File: config.mk
export PLATFORM = ihp-sg13g2
export DESIGN_NAME = serial_adder
export DESIGN_NICKNAME = d
export VERILOG_FILES = /design/src/rtl/serial_adder.sv
export SDC_FILE = /design/constraint.sdc
export NUM_CORES = 1
export LEC_CHECK = 0
export ABC_AREA = 1
export ABC_CLOCK_PERIOD_IN_PS = 800
export BUFFER_PORTS_ARGS = -buffer_cell sg13g2_buf_2
export CORE_MARGIN = 17
export CORE_UTILIZATION = 35
export CTS_CLUSTER_SIZE = 6
export DETAILED_ROUTE_END_ITERATION = 8
export PLACE_DENSITY = 0.67
export SLEW_MARGIN = 20
export SYNTH_ARGS = -nofsm -noshare
export SYNTH_HDL_FRONTEND = slang
export SYNTH_SLANG_ARGS = --single-unit
File: constraint.sdc
create_clock -name clk -period 0.8 [get_ports clk]
set_input_delay 0.08 -clock clk [delete_from_list [all_inputs] [get_ports clk]]
set_output_delay 0.08 -clock clk [all_outputs]
set_load 0.005 [all_outputs]
File: src/rtl/serial_adder.sv
// Bit-serial WIDTH-bit adder: one sum bit per clock through a two-half-adder slice
// and a carry flip-flop, with a start/busy/done handshake and held result.
module serial_adder #(
  parameter int WIDTH = 8
) (
  input  logic             clk,
  input  logic             rst,
  input  logic             start,
  input  logic [WIDTH-1:0] a,
  input  logic [WIDTH-1:0] b,
  input  logic             cin,
  output logic             busy,
  output logic             done,
  output logic [WIDTH-1:0] sum,
  output logic             cout
);

  localparam int CW = $clog2(WIDTH) + 1;

  typedef enum logic [1:0] {
    IDLE = 2'd0,
    RUN  = 2'd1,
    DONE = 2'd2
  } state_t;

  state_t           state;
  state_t           state_next;
  logic [WIDTH-1:0] sa;
  logic [WIDTH-1:0] sb;
  logic [WIDTH-1:0] res;
  logic [WIDTH-1:0] res_next;
  logic             carry;
  logic [CW-1:0]    count;
  logic             load;
  logic             last;
  logic             half1_s;
  logic             half1_c;
  logic             half2_c;
  logic             s_bit;
  logic             carry_next;

  assign last = (count == CW'(WIDTH - 1));

  // Bit slice: two half adders on the LSBs and the carry, OR-merged carries.
  always_comb begin
    half1_s    = sa[0] ^ sb[0];
    half1_c    = sa[0] & sb[0];
    s_bit      = half1_s ^ carry;
    half2_c    = half1_s & carry;
    carry_next = half1_c | half2_c;
    res_next   = WIDTH'({s_bit, res} >> 1'b1);
  end

  // Next-state and operand-load decode.
  always_comb begin
    state_next = state;
    load       = 1'b0;
    case (state)
      IDLE: begin
        if (start) begin
          state_next = RUN;
          load       = 1'b1;
        end else begin
          state_next = IDLE;
        end
      end
      RUN: begin
        if (last) begin
          state_next = DONE;
        end else begin
          state_next = RUN;
        end
      end
      DONE: begin
        // A start in the completion cycle chains straight into the next run.
        if (start) begin
          state_next = RUN;
          load       = 1'b1;
        end else begin
          state_next = IDLE;
        end
      end
      default: begin
        state_next = IDLE;
      end
    endcase
  end

  // State register with registered handshake outputs.
  always_ff @(posedge clk) begin
    if (rst) begin
      state <= IDLE;
      busy  <= 1'b0;
      done  <= 1'b0;
    end else begin
      state <= state_next;
      busy  <= (state_next == RUN);
      done  <= (state_next == DONE);
    end
  end

  // Serial datapath: operand shifters, carry flop, result shifter and counter.
  always_ff @(posedge clk) begin
    if (rst) begin
      sa    <= '0;
      sb    <= '0;
      res   <= '0;
      carry <= 1'b0;
      count <= '0;
      sum   <= '0;
      cout  <= 1'b0;
    end else if (load) begin
      sa    <= a;
      sb    <= b;
      res   <= '0;
      carry <= cin;
      count <= '0;
    end else if (state == RUN) begin
      sa    <= sa >> 1'b1;
      sb    <= sb >> 1'b1;
      res   <= res_next;
      carry <= carry_next;
      count <= count + CW'(1);
      if (last) begin
        sum  <= res_next;
        cout <= carry_next;
      end else begin
        sum  <= sum;
        cout <= cout;
      end
    end else begin
      sa    <= sa;
      sb    <= sb;
      res   <= res;
      carry <= carry;
      count <= count;
    end
  end

endmodule

---- Word level (Yosys, flattened, before mapping) ----
Cells that the tools add are included.
cells by class
  eq/ne operators ......................... 5
  muxes and demuxes ....................... 11
  add/sub/neg operators ................... 1
  bitwise operators ....................... 6
  reduce and logical (&&, ||, !) cells .... 5
operators by type and width
  cell                                           number
  two-way mux 8 bit                              4
  two-way mux 1 bit                              5
  adder 4 x 1 -> 4 bit, second input constant    1
  == test 2 x 1 -> 1 bit, second input constant  2
  == test 2 bit, second input constant           2
  == test 4 x 3 -> 1 bit, second input constant  1
  one-hot mux 2 bit (2 select lines)             1
  OR reduction 2 bit                             2
  AND reduction 3 bit                            1
  AND 1 bit                                      2
  logical NOT 2 bit                              1
  two-way mux 2 bit                              1
  nonzero test 2 bit                             1
  bitwise XOR 1 bit                              2
  NOT 1 bit                                      1
  OR 1 bit                                       1
storage, ports and cells
  output and inout port bits .............. 11
  word-level logic and storage cells ...... 38
  input bits .............................. 20
  bits in registers ....................... 42

---- Longest topological paths before layout ----
Gate-level depths: netlist of run 1.
  word-level depth ........................ 5
  mapped depth ............................ 6
  mapped depth without buffers ............ 6

---- Worst setup path after synthesis of run 1 ----
No wires, ideal clock.
  kind .................................... reg-to-reg
  from .................................... register state[0]
  to ...................................... register sa[7]
  cell stages (with the launch flop) ...... 7
  path slack .............................. 0.003 ns
  required time ........................... 0.676 ns
  setup time .............................. 0.124 ns
  buffers on the path ..................... 1
  arrival ................................. 0.673 ns
  clock period less this slack ............ 0.797 ns
  cells stage by stage .................... dfrbpq_1 inv_4 nor2_2 nor2_2 buf_8 a22oi_1 nor2_1
between the ends
  cells in the longest elaborated chain, start to end .. 4
  elaborated cells between the ends (all ways) .. 7
  those cells by class .................... eq/ne: 2; mux: 2; reduce/logical: 3
RTL lines
  item                                                     RTL line  source
  start, declared                                          26        state_t state;
  start signal, assigned                                   96        state <= state_next;
  == test 2 bit or logical NOT 2 bit (tied branches)       58        case (state)
  OR reduction 2 bit (no line)                             -
  two-way mux 1 bit                                        -
  two-way mux 8 bit or nonzero test 2 bit (tied branches)  -
  end signal, assigned                                     119       sa <= sa >> 1'b1;
  end, declared                                            28        logic [WIDTH-1:0] sa;
Several ways; a longest one is shown, not always the timed one.
A chain may end at the register's enable or synchronous reset.

---- Worst setup path after layout of run 1 ----
  from .................................... register state[0]
  to ...................................... register sum[7]
between the ends
  cells in the longest elaborated chain, start to end .. 5
  elaborated cells between the ends (all ways) .. 7
  those cells by class .................... eq/ne: 2; mux: 1; bitwise: 1; reduce/logical: 3
RTL lines
  item                                                RTL line  source
  == test 2 bit or logical NOT 2 bit (tied branches)  58
  OR reduction 2 bit (no line)                        -
  two-way mux 1 bit                                   -
  NOT 1 bit (no line)                                 -
  AND reduction 3 bit (no line) *                     -
  end signal, assigned                                125       sum <= res_next;
  end signal, assigned                                128       sum <= sum;
  end, declared                                       14        output logic [WIDTH-1:0] sum,
Every way passes the cells marked *; elsewhere a longest branch is shown, timed or not.

==> reports/metrics.cfg, run 1 <==
[status]
status = finished with violations
violations = setup timing

[global_routing]
grt_overflow = 0
antenna_found_initial = 0
grt_pass1_wl_um = 8960
grt_max_degree = 9
grt_pass1_vias = 1508
grt_usage_pct = 4.74

[logic_synthesis]
syn_area_per_cell_um2 = 17.4
yosys_warnings = 1
synth_commonest_cells = dfrbpq_1, a21oi_1, nand2_1
yosysSeqAreaShare_pct = 59.5
ys_ff_latch = 39
synth_cell_types = 21
yosysTopAreaCellShare_pct = 59.5
synth.most_common_cell = dfrbpq_1
yosysTopAreaCell = dfrbpq_1
synthTopCellsByArea = dfrbpq_1, a21oi_1, a22oi_1
synth_area_um2 = 3210
syn_inst = 185
synthFlopType = dfrbpq_1

[clocking]
path_clk_slew_ps = 40
cts_tree = built
cts_sinks = 39
numCtsBuffers = 9
hold_buffers = 0
cts_root_buffer = buf_4
cts_buffer_depth = 2
cts-htree-levels = 3
insertion_delay_ps = 230

[floorplan]
start_util_pct = 37.2
chipWidth_um = 130
taps = 0
io_pins = 31
rows = 24
dieArea_um2 = 16800
core-area_um2 = 8620
die_y_um = 130

[power]
p_leak_nw = 286
ir_drop_mv = 4.85
power_density_nw_per_um2 = 890

[timing]
drv_slew = 0
period_share_pct = 110
hold_viol_final = 0
rsz0062_at_grt = yes
setup-violations-final = 36
slew_headroom_pct = 90.0
fmax_mhz = 1140
finalSetupTns_ps = -1990
period_minus_slack_ps = 880
skew_ps = 4.41
setup_ws_ps = -79.7
fanout_violations = 0
worstMarginPinSlew_ps = 251

[worst_setup_path]
worstSetupEndpointType = flop
worstPathArrival_ps = 970
path_buf_inv = 3
critPathKind = flop to flop
path_cells = inv_4, nor2_2, nand2_2, inv_4, buf_8, nand2_2, a21oi_2
crit_family = simple AND/OR/NAND/NOR gates
slowest_delay_ps = 210
path_max_fanout = 7
cp.required_ps = 890
slowest_stage = dfrbpq_2
startpoint_type = flop

[cells_and_area]
final_layout_size_suffix_gt1_share_pct = 39.2
area_growth_pct = 38.4
seq_area_um2 = 1910
nets = 317
fillers = 489
multi_input_area_um2 = 1280
final_util_pct = 51.5
antenna-diode-count = 0

[place]
hpwl_um = 4090
gp_congestion = 0.455
port-buffer-count = 30

[worst_hold_path]
worstHoldPathType = input port to flop

[drt]
drt_first_iter_violations = 35
vias = 1483
wl_um = 5710
dr.pass1.iters = 4
wl_per_cell_um = 19.3
vias_per_cell = 5.01
drc = 0
ant_nets = 0

[flow_run]
cap_viol_max_count = 0

==> power breakdown <==
group          internal, W  switching [W]
logic             0.000152       0.000188
clock network     0.000415       0.000425
registers          0.00274      0.0000392
total              0.00330       0.000652
==> metrics by stage <==
step / instance area, µm² / hold slack [ps] / instances / worst slack [ps] / power, W
after floorplan: 3490 / 208 / 223 / 2.99 / 0.00298
after global placement: 3920 / 281 / 277 / -83.5 / 0.00306
after detailed placement: 3920 / 278 / 277 / -124 / 0.00307
after CTS: 4190 / 31.3 / 294 / -49.7 / 0.00394
after global routing: 4440 / 26.1 / 296 / -133 / 0.00409
final: 4440 / 48.8 / 296 / -79.7 / 0.00395
==> layout by cell type, fill, tap and decap left out, types with 12 or more instances in the layout <==
| master | instances |
|---|---|
| tiehi | 39 |
| buf_2 | 38 |
| dfrbpq_1 | 37 |
| buf_1 | 26 |
| nand2_2 | 17 |
| a22oi_1 | 17 |
| nor2_2 | 15 |
| a21oi_1 | 14 |
| inv_1 | 12 |
==> registers in the layout, summed over array words and instances, names as in the netlist <==
| signal | count |
|---|---|
| sum | 8 |
| done | 1 |
| count | 4 |
| carry | 1 |
| sa | 8 |
| cout | 1 |
| res | 7 |
| state | 1 |
| sb | 8 |
==> layout make-up <==
class | count | share of cell area, %
clock buffers | 9 | 2.94
clock inverters | 1 | 0.122
inverters | 15 | 2.25
multi-input cells | 120 | 28.9
flip-flops and latches | 39 | 43.1
tie cells | 39 | 6.37
repair buffers | 73 | 16.4
==> cells by family (layout without fill, tap and decap cells) <==
group                  Yosys count  after routing  share of synthesized area [%]
AND/OR/NAND/NOR                 67             67                           16.6
AO/OA/AOI/OAI                   52             52                           15.6
flip-flops                      39             39                           59.5
buffers and inverters           25             98                           7.57
other                            1             39                          0.226
XOR/XNOR                         1              1                          0.452
==> worst reg2reg max path, stage by stage, from the launching register on <==
cell      delay, ps
dfrbpq_2        210
inv_4            30
nor2_2          130
nand2_2         140
inv_4            60
buf_8            80
nand2_2          50
a21oi_2          60
==> final timing paths <==
path / startpoint / to / slack [ps] / cells after the start
max: state[0] / sum[7] / -80 / 7
min: b[7] / sb[7] / 50 / 3
max reg2reg: state[0] / sum[7] / -80 / 7
min reg2reg: res[1] / res[1] / 300 / 2
==> repair_timing <==
item	in CTS	in global routing
gates resized for setup	22	46
endpoints found under the setup margin	37	39
setup buffers	7	3
pin swaps	12	13
==> layer usage <==
| metal | global-route usage [%] | wire (µm) | vias up | share of wire, % |
|---|---|---|---|---|
| Metal4 | 0 | 51 | 0 | 0.89 |
| Metal2 | 12.9 | 3430 | 633 | 60 |
| Metal1 | - | - | 841 | - |
| Metal5 | 0 | 0 | - | 0 |
| Metal3 | 6.82 | 2230 | 9 | 39 |
(Power assumes the default switching activity.)
==> inputs of run 2 (changes only) <==
- ABC_AREA: 1 -> 0
- GPL_TIMING_DRIVEN: not set -> 0
==> run 2 against run 1 <==
Effect of this change:
- sequential power hardly changed
- the run still ends with setup timing unresolved
- largest power group unchanged
- synthesized cell count down 2.7%
- synthesized area is 1.5% lower
- register-to-register slack got worse by 60 ps
- sequential cell count did not move
- sequential share of layout area shrank 2.8 points
- worst hold slack gained 11 ps
- setup slack worse by 62 ps
- non-clock buffer count unchanged
- clock power rose by 14%
==> reports/metrics.cfg, run 2 <==
[worst_hold_path]
worstHoldPathType = input port to flop

[drt]
wl_metal2_um = 3730
wl_per_cell_um = 21.7
wl_um = 6390
vias_per_cell = 5.16
dr.pass1.iters = 4
drc = 0
ant_nets = 0
vias = 1522
wl_metal3_um = 2520
wl_metal4_um = 141
drt_first_iter_violations = 59

[floorplan]
dieArea_um2 = 16700
core-area_um2 = 8580
chipWidth_um = 129
start_util_pct = 36.9
io_pins = 31
rows = 24
taps = 0
die_y_um = 129

[worst_setup_path]
cp.required_ps = 900
worstPathArrival_ps = 1040
worstSetupEndpointType = flop
critPathKind = flop to flop
startpoint_type = flop
path_max_fanout = 8
rrSetupSlack_ps = -140

[cells_and_area]
nets = 310
final_util_pct = 55.6
final_cell_mix = tiehi, buf_2, dfrbpq_1, nand2_2
area_growth_pct = 50.8
instances_no_fill = 295
reg_top3 = sa (8), sb (8), sum (8)
final_common_cell = tiehi
final_layout_size_suffix_gt1_share_pct = 44.4
antenna-diode-count = 0

[timing]
slew_headroom_pct = 91.2
drv_slew = 0
setup_ws_ps = -142
rsz0062_at_grt = yes
period_minus_slack_ps = 942
fanout_violations = 0
skew_ps = 4.17
hold_viol_final = 0
period_share_pct = 118
fmax_mhz = 1060
worstMarginPinSlew_ps = 221
holdWs_ps = 60.3
setup-violations-final = 38

[clocking]
numCtsBuffers = 9
cts-htree-levels = 3
path_clk_slew_ps = 40
hold_buffers = 0
cts_sinks = 39
cts_root_buffer = buf_4
cts_tree = built
insertion_delay_ps = 220
cts_buffer_depth = 2

[logic_synthesis]
yosys_warnings = 1
synthFlopType = dfrbpq_1
synth_commonest_cells = nand2_1, dfrbpq_1, a21oi_1
synth_area_um2 = 3160
synth_cell_types = 24
ys_ff_latch = 39
syn_inst = 180
yosysTopAreaCellShare_pct = 60.4
synthTopCellsByArea = dfrbpq_1, nand2_1, a21oi_1
yosysTopAreaCell = dfrbpq_1
syn_area_per_cell_um2 = 17.6
yosysSeqAreaShare_pct = 60.4
synth.most_common_cell = nand2_1

[power]
p_leak_nw = 270
power_density_nw_per_um2 = 878
power_w = 0.00419
ir_drop_mv = 7.48

[global_routing]
grt_overflow = 0
grt_usage_pct = 5.49
grt_pass1_vias = 1601
grt_pass1_wl_um = 9910
antenna_found_initial = 0
grt_max_degree = 9

[place]
port-buffer-count = 30
place_inst = 260
gp_congestion = 0.454
hpwl_um = 4140

[status]
violations = setup timing
status = finished with violations

[flow_run]
cap_viol_max_count = 0

-- run 2: critical path, stage by stage, from the launching register on --
cell,delay [ps]
dfrbpq_2,210
buf_8,80
nor2b_2,50
buf_16,80
nor2_2,90
buf_8,110
buf_16,70
nand2_2,60
a21oi_2,60
-- run 2: per-stage QoR --
step | setup TNS, ps | setup slack (ps) | cell area (µm²)
CTS | -4130 | -162 | 4570
finish | -3940 | -142 | 4770
global placement | -5070 | -245 | 3780
global route | -5760 | -195 | 4770
floorplan | -610 | -75.6 | 3500
detailed placement | -12980 | -500 | 3860
-- run 2: timing repair --
| action | CTS | global route |
|---|---|---|
| pin swaps | 17 | 19 |
| endpoints found under the setup margin | 38 | 39 |
| setup buffers | 20 | 3 |
| resized for setup | 72 | 33 |
-- run 2: kinds of logic after synthesis --
kind of cell	after synthesis	synth area share, %
AO/OA/AOI/OAI	54	16.6
XOR/XNOR	5	2.30
buffers and inverters	14	3.79
flip-flops	39	60.4
other	1	0.230
AND/OR/NAND/NOR	67	16.7
-- run 2: cell type report --
type                       count  area [µm²]
clock inverter                 1        5.44
multi-input combinational    126        1380
buffer                        10         178
timing repair buffer          63         824
fill                         472        3810
clock buffer                  15         174
inverter                       2        10.9
sequential                    39        1920
tie                           39         283
-- run 2: final timing paths --
kind / end / from / cells past startpoint
min reg2reg: sum[1] / sum[1] / 2
min: sb[7] / b[7] / 3
max reg2reg: sa[0] / state[0] / 8
max: sa[0] / state[0] / 8
-- run 2: layer usage --
layer / share of wire (%) / GRT usage (%)
Metal5: 0 / 0
Metal4: 2.2 / 0
Metal3: 39 / 8.07
Metal2: 58 / 14.7
-- run 2: where the power goes --
group | total, W | internal (W) | switching, W
registers | 0.00276 | 0.00272 | 0.0000363
logic | 0.000475 | 0.000261 | 0.000214
clock network | 0.000957 | 0.000500 | 0.000457
